$ cat src/rtl/cpu_types_pkg.sv
// cpu_types_pkg: shared types for the memory stage.
//   word_t     - 32-bit machine word
//   memstate_t - memory-stage FSM state (IDLE/REQ/DONE)
//   memreq_t   - request captured from the EX/MEM latch
package cpu_types_pkg;

    typedef logic [31:0] word_t;

    typedef enum logic [1:0] {
        IDLE = 2'd0,
        REQ  = 2'd1,
        DONE = 2'd2
    } memstate_t;

    typedef struct packed {
        word_t addr;
        word_t data;
        logic  store;
        logic  atomic;
    } memreq_t;

    localparam logic [7:0] WAIT_MAX = 8'hFF;

    // Reservations are tracked per word, so the byte offset is dropped.
    function automatic logic [29:0] word_idx(input word_t a);
        return a[31:2];
    endfunction

endpackage

$ cat src/rtl/llsc_link.sv
// llsc_link: load-linked reservation register with SC match and snoop invalidate.
//   clk, rst_n           - clock, asynchronous active-low reset
//   ll_done              - LL completed; reserve done_idx
//   st_done              - plain store completed to done_idx
//   sc_done              - successful SC completed; drop reservation
//   done_idx             - word index of the completing access
//   chk_idx              - word index of the SC being evaluated
//   ccinv, snoop_idx     - coherence invalidate and its word index
//   sc_ok                - SC at chk_idx may proceed this cycle
module llsc_link
    import cpu_types_pkg::*;
(
    input  logic        clk,
    input  logic        rst_n,
    input  logic        ll_done,
    input  logic        st_done,
    input  logic        sc_done,
    input  logic [29:0] done_idx,
    input  logic [29:0] chk_idx,
    input  logic        ccinv,
    input  logic [29:0] snoop_idx,
    output logic        sc_ok
);

    logic        link_valid;
    logic [29:0] link_addr;
    logic        inv_hit;

    assign inv_hit = ccinv && snoop_idx == link_addr;
    // A same-cycle invalidate beats the SC check.
    assign sc_ok   = link_valid && link_addr == chk_idx && !inv_hit;

    always_ff @(posedge clk or negedge rst_n) begin
        if (!rst_n) begin
            link_valid <= 1'b0;
            link_addr  <= '0;
        end else if (ll_done) begin
            // A snoop to the word being reserved kills the new reservation.
            link_valid <= !(ccinv && snoop_idx == done_idx);
            link_addr  <= done_idx;
        end else if (inv_hit || sc_done || (st_done && done_idx == link_addr)) begin
            link_valid <= 1'b0;
        end
    end

endmodule

$ cat src/rtl/mem_stage.sv
// mem_stage: memory pipeline stage driving the data cache, with LL/SC support.
//   CLK, nRST                 - clock, asynchronous active-low reset
//   dMemREN_in, dMemWEN_in    - load / store request from EX/MEM
//   Atomic_in                 - LL with REN, SC with WEN
//   addr_in, store_in         - effective address, store data
//   flush                     - discard a request not yet issued
//   dhit, dmemload            - cache completion and read data
//   ccinv, ccsnoopaddr        - coherence invalidate and address
//   dmemREN, dmemWEN          - cache request
//   dmemaddr, dmemstore       - cache address and store data
//   load_out                  - load data, or SC status (1 pass / 0 fail)
//   done_out                  - one-cycle completion pulse
//   stall_out                 - holds the upstream latch
//   wait_cnt                  - saturating dhit wait cycles of current access
module mem_stage
    import cpu_types_pkg::*;
(
    input  logic        CLK,
    input  logic        nRST,
    input  logic        dMemREN_in,
    input  logic        dMemWEN_in,
    input  logic        Atomic_in,
    input  logic [31:0] addr_in,
    input  logic [31:0] store_in,
    input  logic        flush,
    input  logic        dhit,
    input  logic [31:0] dmemload,
    input  logic        ccinv,
    input  logic [31:0] ccsnoopaddr,
    output logic        dmemREN,
    output logic        dmemWEN,
    output logic [31:0] dmemaddr,
    output logic [31:0] dmemstore,
    output logic [31:0] load_out,
    output logic        done_out,
    output logic        stall_out,
    output logic [7:0]  wait_cnt
);

    memstate_t state;
    memreq_t   req;
    logic      req_valid;
    logic      is_sc;
    logic      sc_ok;
    logic      complete;
    logic      unused;

    assign req_valid = (dMemREN_in || dMemWEN_in) && !flush;
    // REN+WEN together is a store, so WEN alone decides the op.
    assign is_sc     = Atomic_in && dMemWEN_in;
    assign complete  = state == REQ && dhit;
    assign unused    = ^ccsnoopaddr[1:0];

    assign dmemREN   = state == REQ && !req.store;
    assign dmemWEN   = state == REQ && req.store;
    assign dmemaddr  = req.addr;
    assign dmemstore = req.data;
    assign done_out  = state == DONE;
    assign stall_out = state == REQ || (state == IDLE && req_valid);

    llsc_link u_link (
        .clk      (CLK),
        .rst_n    (nRST),
        .ll_done  (complete && !req.store && req.atomic),
        .st_done  (complete && req.store && !req.atomic),
        .sc_done  (complete && req.store && req.atomic),
        .done_idx (word_idx(req.addr)),
        .chk_idx  (word_idx(addr_in)),
        .ccinv    (ccinv),
        .snoop_idx(word_idx(ccsnoopaddr)),
        .sc_ok    (sc_ok)
    );

    always_ff @(posedge CLK or negedge nRST) begin
        if (!nRST) begin
            state    <= IDLE;
            req      <= '0;
            load_out <= '0;
            wait_cnt <= '0;
        end else begin
            case (state)
                IDLE: if (req_valid) begin
                    req <= '{addr: addr_in, data: store_in, store: dMemWEN_in, atomic: Atomic_in};
                    if (is_sc && !sc_ok) begin
                        // Failed SC never touches memory.
                        state    <= DONE;
                        load_out <= '0;
                    end else begin
                        state    <= REQ;
                        wait_cnt <= '0;
                    end
                end
                REQ: if (dhit) begin
                    state <= DONE;
                    if (!req.store)
                        load_out <= dmemload;
                    else if (req.atomic)
                        load_out <= 32'd1;
                end else if (wait_cnt != WAIT_MAX) begin
                    wait_cnt <= wait_cnt + 8'd1;
                end
                DONE: state <= IDLE;
                default: state <= IDLE;
            endcase
        end
    end

endmodule

$ cat config.mk
export PLATFORM = ihp-sg13g2
export DESIGN_NAME = mem_stage
export DESIGN_NICKNAME = d
export VERILOG_FILES = /design/src/rtl/cpu_types_pkg.sv /design/src/rtl/llsc_link.sv /design/src/rtl/mem_stage.sv
export SDC_FILE = /design/constraint.sdc
export NUM_CORES = 1
export LEC_CHECK = 0
export ABC_CLOCK_PERIOD_IN_PS = 1500
export BUFFER_PORTS_ARGS = -buffer_cell sg13g2_buf_2
export CAP_MARGIN = 0
export CORE_MARGIN = 20
export CORE_UTILIZATION = 35
export CTS_CLUSTER_DIAMETER = 40
export DETAILED_ROUTE_END_ITERATION = 6
export SYNTH_ARGS = -nofsm -noshare
export SYNTH_HDL_FRONTEND = slang
export SYNTH_SLANG_ARGS = --single-unit
$ cat constraint.sdc
create_clock -name CLK -period 1.5 [get_ports CLK]
set_input_delay 0.3 -clock CLK [delete_from_list [all_inputs] [get_ports CLK]]
set_output_delay 0.3 -clock CLK [all_outputs]
set_load 0.03 [all_outputs]
Word-level counts from Yosys, hierarchy flattened --
Index checks and enable logic that the tools add are counted.
Operators by class: add/sub/neg operators 1, equality and inequality tests 14, muxes and demuxes 17, reductions and logical operators 34
Operator list (count):
- $mux W32 | 5
- $eq A30 B30 Y1 | 4
- $pmux W32 S2 | 1
- $mux W8 | 4
- $logic_and A1 B1 Y1 | 17
- $pmux W8 S2 | 1
- $reduce_and A5 Y1 | 2
- $add A8 B1 Y8 const B | 1
- $ne A2 B2 Y1 const B | 4
- $ne A8 B8 Y1 const B | 1
- $logic_not A1 Y1 | 6
- $mux W2 | 3
- $logic_or A1 B1 Y1 | 4
- $ne A2 B1 Y1 const B | 2
- $pmux W2 S2 | 1
- $reduce_and A2 Y1 | 2
- $reduce_bool A2 Y1 | 2
- $ne A3 B3 Y1 const B | 1
- $eq A2 B1 Y1 const B | 1
- $eq A2 B2 Y1 const B | 1
- $logic_not A2 Y1 | 1
- $mux W1 | 2
Word-level totals: register bits after elaboration 139, bits of input ports 136, output and inout port bits 108, logic and storage cells 75

Depth between registers and ports, before layout --
Gate-level depths: netlist of run 1.
depth in word-level cells 9, gate-level depth with buffers 9

By module --
A second synthesis of run 1 with hierarchy kept.
Second synthesis, totals: cell total of the unflattened synthesis 620, area, all modules 12838.7 um^2
Modules (own cells, without submodules):
- mem_stage | times used 1, cells each 389, area an instance 8458.7 um^2, sequential area each 5290.8 um^2
- llsc_link | times used 1, cells each 231, area an instance 4380.0 um^2, sequential area each 1518.7 um^2

Least setup slack after synthesis of run 1 --
OpenSTA, ideal clock, no wires.
path kind input to register, from input addr_in[25], to register load_out[10], setup time 0.128 ns, arrival time 1.310 ns, data required time 1.372 ns, setup slack 0.063 ns, cell stages on the path 7, buffers on the path 1, cells stage by stage xor2_1 > nor4_1 > nand4_1 > nor4_2 > a21oi_2 > buf_8 > o21ai_1
On the way: cells in the longest elaborated chain, start to end 7
RTL lines:
- from (decl) | RTL line mem_stage.sv:23 | input logic [31:0] addr_in,
- $eq A30 B30 Y1 | RTL line llsc_link.sv:31 | assign sc_ok = link_valid && link_addr == chk_idx && !inv_hit;
- $logic_and A1 B1 Y1 (2 in series) | RTL line llsc_link.sv:31
- $logic_not A1 Y1 | RTL line mem_stage.sv:84 | if (is_sc && !sc_ok) begin
- $logic_and A1 B1 Y1 | RTL line mem_stage.sv:84
- $ne A2 B1 Y1 (no line)
- $reduce_and A5 Y1 (no line)
- to (signal assigned) | RTL line mem_stage.sv:96 | load_out <= dmemload;
- to (decl) | RTL line mem_stage.sv:34 | output logic [31:0] load_out,
Every way passes these cells. A chain may end at the register's enable or synchronous reset.

Worst setup path in the final report of run 1 --
from register u_link.link_addr[18], to register load_out[6]
On the way: cells in the longest elaborated chain, start to end 8, elaborated cells on any way between the ends 10, those cells by class eq/ne (3); reduce/logical (7)
RTL lines:
- from (decl) | RTL line llsc_link.sv:26 | logic [29:0] link_addr;
- from (signal assigned) | RTL line llsc_link.sv:40 | link_addr <= done_idx;
- $eq A30 B30 Y1 | RTL line llsc_link.sv:29 | assign inv_hit = ccinv && snoop_idx == link_addr;
- $logic_and A1 B1 Y1 | RTL line llsc_link.sv:29
- $logic_not A1 Y1 | RTL line llsc_link.sv:31
- $logic_and A1 B1 Y1 * | RTL line llsc_link.sv:31
- $logic_not A1 Y1 * | RTL line mem_stage.sv:84
- $logic_and A1 B1 Y1 * | RTL line mem_stage.sv:84
- $ne A2 B1 Y1 (no line) *
- $reduce_and A5 Y1 (no line) *
Every way passes the cells marked *; elsewhere a longest branch is shown, timed or not.

==> flow_metrics.tcl, run 1 <==
set metrics [dict create \
    h-tree-depth 5 \
    setup_viol 0 \
    synthMuxAreaShare_pct 13.4 \
    cp_top_family "simple AND/OR/NAND/NOR gates" \
    setup_ws_ns 0.00899 \
    io_pins 244 \
    ant_nets 0 \
    holdWs_ns 0.0883 \
    finalCritPeriodShare_pct 99.4 \
    cts_root_buffer "buf_8" \
    path_clk_slew_ns 0.03 \
    ir_drop_mv 10.2 \
    wl_metal3_um 15800 \
    powerDensity_nw_per_um2 974 \
    top_layer "Metal5" \
    numPortBuffers 241 \
    clk_latency_ns 0.37 \
    ys_ff_latch 139 \
    drv_fanout 1 \
    synth_xor_area_share_pct 13.5 \
    first_global_vias 6067 \
    drv_cap 0 \
    drive_gt1_share_pct 35.1 \
    drc 0 \
    skew_ns 0.00752 \
    rows 50 \
    layout_common_cells "buf_2, dfrbpq_1, mux2_1" \
    cp_num_buf_inv 3 \
    wire_per_inst_um 32.6 \
    grt_max_degree 17 \
    status "complete, but fails checks" \
    yosysWarningCount 1 \
    num-nets-final 1130 \
    start_util_pct 35.7 \
    cts_tree "built" \
    synth_area_um2 12900 \
    tightest_slew_ns 0.266 \
    route.metal4.wl_um 568 \
    synth_comb_area_leader "XOR/XNOR gates" \
    cp.arrival_ns 1.74 \
    design_area_um2 17300 \
    detail_route.first_pass.iterations 4 \
    rsz0062_at_grt "true" \
    crit_chain "xnor2_1 > nand4_1 > nor4_2 > nand4_1 > buf_4 > a21oi_2 > buf_8 > buf_1 > o21ai_1" \
    cts.sinks 139 \
    grt.overflow.total 0 \
    syn_inst 659 \
    crit_slowest_cell "dfrbpq_2" \
    die_h_um 232 \
    timing.fmax_ghz 0.671 \
    fillCellCount 2058 \
    period_minus_slack_ns 1.49 \
    maxSlewHeadroom_pct 89.4 \
    via_per_inst 5.66 \
    grtUsageTotal_pct 7.89 \
    synth-simple-area-share_pct 9.96 \
    crit_top_cell "nand4_1" \
    synth_area_per_cell_um2 19.6 \
    end_kind "flip-flop" \
    num_vias 5672 \
    hpwl_um 26600 \
    core_um2 36200 \
    synthFlopType "dfrbpq_1" \
    gp_congestion 0.589 \
    hold_class "input port to flip-flop" \
    dp_slack_ns -0.334 \
    place_area_um2 15500 \
    start_kind "flip-flop" \
    synth_compound_area_share_pct 4.72 \
    cts_hold_buf 0 \
    synth_nets 795 \
    slowest_delay_ns 0.21 \
    diodes 0 \
    antenna_found_initial 0 \
    tap_cells 0 \
    dieArea_um2 53900 \
    wirelength_um 32700 \
    finalHoldViolations 0 \
    dieWidth_um 232 \
    drv_slew 0 \
    drt-metal2-wl_um 16300 \
    synth_cell_types 29 \
    area_growth_pct 34.0 \
    cts_made_buffers 49 \
    path_class "flip-flop to flip-flop" \
    drt-initial-drc-count 200 \
    setup_tns_ns 0 \
    crit_fanout 7 \
    clock_path_buffers 3 \
    total_power_w 0.0169 \
    seq_area_frac_synth_pct 52.7 \
    violations "fanout limit" \
    required_ns 1.74 \
    leakagePower_nw 1320 \
    grt_pass1_wl_um 47200 \
    final_common_cell "buf_2" \
]
[synthesized netlist by cell type, types with 3 or more instances]
master    count  area, um2
nand4_1      17        185
dfrbpq_1    139       6810
xor2_1       68        987
nand2_1      72        523
buf_8         3       70.8
xnor2_1      52        755
and2_1        7       63.5
a221oi_1      4       58.1
nand3_1       3       27.2
a21oi_1      16        145
and3_1        3       38.1
nor4_1       19        207
mux2_1       94       1710
o21ai_1      38        345
inv_1         5       27.2
nor3_1        5       45.4
nor2b_1       3       27.2
buf_1        82        595
nor2_1        7       50.8
buf_2         6       54.4
nand2b_1      5       45.4
[routing by layer]
layer | GRT usage [%] | vias to the layer above
Metal1 | - | 3001
Metal2 | 18.3 | 2573
Metal3 | 13.7 | 96
Metal4 | 0 | 2
Metal5 | 0 | -
[what timing repair did]
action,in CTS,in global routing
endpoints found under the setup margin,43,43
pin swaps,4,22
setup buffers,4,2
gates resized for setup,6,23
[cell type report]
cell class | count | area [um2] | area share, %
inverters | 5 | 27.2 | 0.157
flip-flops and latches | 139 | 6820 | 39.4
clock inverters | 11 | 59.9 | 0.346
clock buffers | 49 | 1500 | 8.69
repair buffers | 375 | 3460 | 20.0
multi-input cells | 424 | 5440 | 31.4
[where the power goes]
part / internal (W) / switching (W) / total [W]
Combinational: 0.00217 / 0.00255 / 0.00472
Clock: 0.00318 / 0.00138 / 0.00456
Sequential: 0.00689 / 0.000696 / 0.00758
[metrics by stage]
stage                     utilization, %  std cells
after floorplan                        -        659
after global placement              42.9        938
after detailed placement            42.9        938
after CTS                           47.4       1001
after global routing                47.8       1003
final                               47.8       1003
[worst min-delay path, stage by stage]
cell     delay [ns]
buf_2          0.06
nand2_1        0.03
o21ai_1        0.04
[cell families after synthesis]
family	Yosys count
multiplexers	95
buffers and inverters	96
AO/OA/AOI/OAI	63
flip-flops	139
XOR/XNOR	120
AND/OR/NAND/NOR	146
[state kept, by name, indices dropped and copies added (netlist names)]
signal             flops
state                  2
dmemstore             32
dmemaddr              32
u_link.link_addr      30
req                    2
u_link.link_valid      1
wait_cnt               8
load_out              32
[final timing paths]
check,from,to,slack (ns),cells past startpoint
worst max-delay path,u_link.link_addr[18]$_DFFE_PN0P_,load_out[6]$_DFFE_PN0P_,0.009,9
min in group asynchronous,nRST,u_link.link_addr[21]$_DFFE_PN0P_,0.24,1
max in group asynchronous,nRST,dmemstore[29]$_DFFE_PN0P_,0.77,3
worst min-delay path,dmemload[21],load_out[21]$_DFFE_PN0P_,0.09,3
worst max register to register,u_link.link_addr[18]$_DFFE_PN0P_,load_out[6]$_DFFE_PN0P_,0.009,9
worst min register to register,load_out[21]$_DFFE_PN0P_,load_out[21]$_DFFE_PN0P_,0.29,2
(Power assumes the default switching activity.)
==> inputs of run 2 (changes only) <==
Settings changed: CTS_BUF_LIST from default to sg13g2_buf_16, SKIP_LAST_GASP from default to 1.
==> flow_metrics.tcl, run 2 (synthesis gave the netlist of run 1 again) <==
set metrics [dict create \
    top_layer "Metal4" \
    cts_hold_buf 0 \
    register_area_um2 6820 \
    antenna_found_initial 0 \
    powerDensity_nw_per_um2 1040 \
    violations "fanout limit" \
    path_class "flip-flop to flip-flop" \
    numPortBuffers 241 \
    cts.sinks 139 \
    io_pins 244 \
    start_util_pct 35.7 \
    maxSlewHeadroom_pct 88.6 \
    drv_slew 0 \
    hold_class "input port to flip-flop" \
    p_int_w 0.0138 \
    total_power_w 0.0187 \
    finalCritPeriodShare_pct 98.8 \
    wl_metal3_um 15900 \
    seqPwrFrac_pct 40.6 \
    cp.depth 9 \
    finalHoldViolations 0 \
    rr_worst_depth 9 \
    drive_gt1_share_pct 35.0 \
    rows 50 \
    tightest_slew_ns 0.285 \
    route.metal4.wl_um 648 \
    multi_input_area_um2 5450 \
    clk_latency_ns 0.29 \
    crit_slowest_cell "dfrbpq_2" \
    die_h_um 232 \
    final_common_cell "buf_2" \
    rsz0062_at_grt "true" \
    cts_root_buffer "buf_16" \
    drv_fanout 1 \
    p_comb_share_pct 25.1 \
    gp_congestion 0.589 \
    diodes 0 \
    period_minus_slack_ns 1.48 \
    ir_drop_mv 13.9 \
    cp.arrival_ns 1.64 \
    via_per_inst 5.64 \
    switching_share_pct 26.3 \
    leakagePower_nw 1300 \
    cp_top_family "simple AND/OR/NAND/NOR gates" \
    dieArea_um2 53900 \
    grt_pass1_wl_um 47800 \
    detail_route.first_pass.iterations 4 \
    ant_nets 0 \
    hpwl_um 26600 \
    grt.overflow.total 0 \
    end_kind "flip-flop" \
    p_clk_share_pct 34.3 \
    drt-metal2-wl_um 16500 \
    holdWs_ns 0.171 \
    wire_per_inst_um 32.9 \
    h-tree-depth 5 \
    num_vias 5657 \
    skew_ns 0.00926 \
    core_um2 36200 \
    first_global_vias 6093 \
    layout_common_cells "buf_2, dfrbpq_1, mux2_1" \
    placed_cells 938 \
    timing.fmax_ghz 0.675 \
    stdcell_count 1003 \
    switching_power_w 0.00491 \
    cts_made_buffers 49 \
    area_growth_pct 39.5 \
    dieWidth_um 232 \
    path_clk_slew_ns 0.02 \
    crit_chain "xnor2_1 > nand4_1 > nor4_2 > nand4_1 > buf_4 > a21oi_2 > buf_8 > buf_8 > o21ai_1" \
    fillCellCount 2009 \
    clock_path_buffers 3 \
    slowest_delay_ns 0.20 \
    required_ns 1.66 \
    crit_fanout 8 \
    wirelength_um 33000 \
    drv_cap 0 \
    start_kind "flip-flop" \
    grtUsageTotal_pct 7.97 \
    tap_cells 0 \
    grt_max_degree 17 \
    num-nets-final 1130 \
    setup_viol 0 \
    drt-initial-drc-count 186 \
    drc 0 \
    cp_num_buf_inv 3 \
    status "complete, but fails checks" \
    cts_tree "built" \
    holdPathStages 3 \
]
run 2: worst paths after layout:
check	from	endpoint	slack (ns)
min in group asynchronous	nRST	u_link.link_addr[21]$_DFFE_PN0P_	0.33
worst max-delay path	u_link.link_addr[18]$_DFFE_PN0P_	load_out[13]$_DFFE_PN0P_	0.02
max in group asynchronous	nRST	load_out[18]$_DFFE_PN0P_	0.68
worst min register to register	load_out[18]$_DFFE_PN0P_	load_out[18]$_DFFE_PN0P_	0.29
worst min-delay path	dmemload[1]	load_out[1]$_DFFE_PN0P_	0.17
worst max register to register	u_link.link_addr[18]$_DFFE_PN0P_	load_out[13]$_DFFE_PN0P_	0.02
run 2: worst register-to-register path: cells and delay by family (launching register included):
| kind | cells | stage delay (ns) |
|---|---|---|
| AOI/OAI and AO/OA | 2 | 0.15 |
| and+or+nand+nor | 3 | 0.51 |
| xor gates and xnor gates | 1 | 0.16 |
| buffers and inverters | 3 | 0.33 |
| DFF | 1 | 0.20 |
run 2: power groups by stage:
| stage | Sequential [W] | Clock (W) | Combinational [W] |
|---|---|---|---|
| after floorplan | 0.00789 | 0 | 0.00262 |
| after global placement | 0.00758 | 0 | 0.00458 |
| after detailed placement | 0.00761 | 0 | 0.00461 |
| after CTS | 0.00760 | 0.00646 | 0.00466 |
| after global routing | 0.00772 | 0.00665 | 0.00505 |
| final | 0.00759 | 0.00641 | 0.00470 |
run 2: final cells by class:
cell class	instances	area share [%]
Clock buffer	49	12.3
Sequential cell	139	37.8
Inverter	5	0.151
Multi-Input combinational cell	424	30.2
Clock inverter	11	0.332
Timing Repair Buffer	375	19.1
run 2: timing repair:
item,4_1_cts,5_1_grt
pin swaps,3,23
resized for setup,7,21
setup endpoints to repair,43,42
cloned,0,0
setup buffers,5,2
run 2: per-layer routing:
layer,track usage [%],up-vias
Metal1,-,2998
Metal2,18.7,2577
Metal3,13.7,82
Metal4,0,0
Metal5,0,-
run 2: per-stage QoR:
stage	area, um2	util [%]	worst slack, ns	TNS (ns)
after floorplan	12900	-	0.0627	0
after CTS	17900	49.4	0.00135	0
after global routing	18000	49.8	-0.0823	-2.17
final	18000	49.8	0.0186	0
after global placement	15500	42.9	-0.347	-12.45
after detailed placement	15500	42.9	-0.334	-12.14
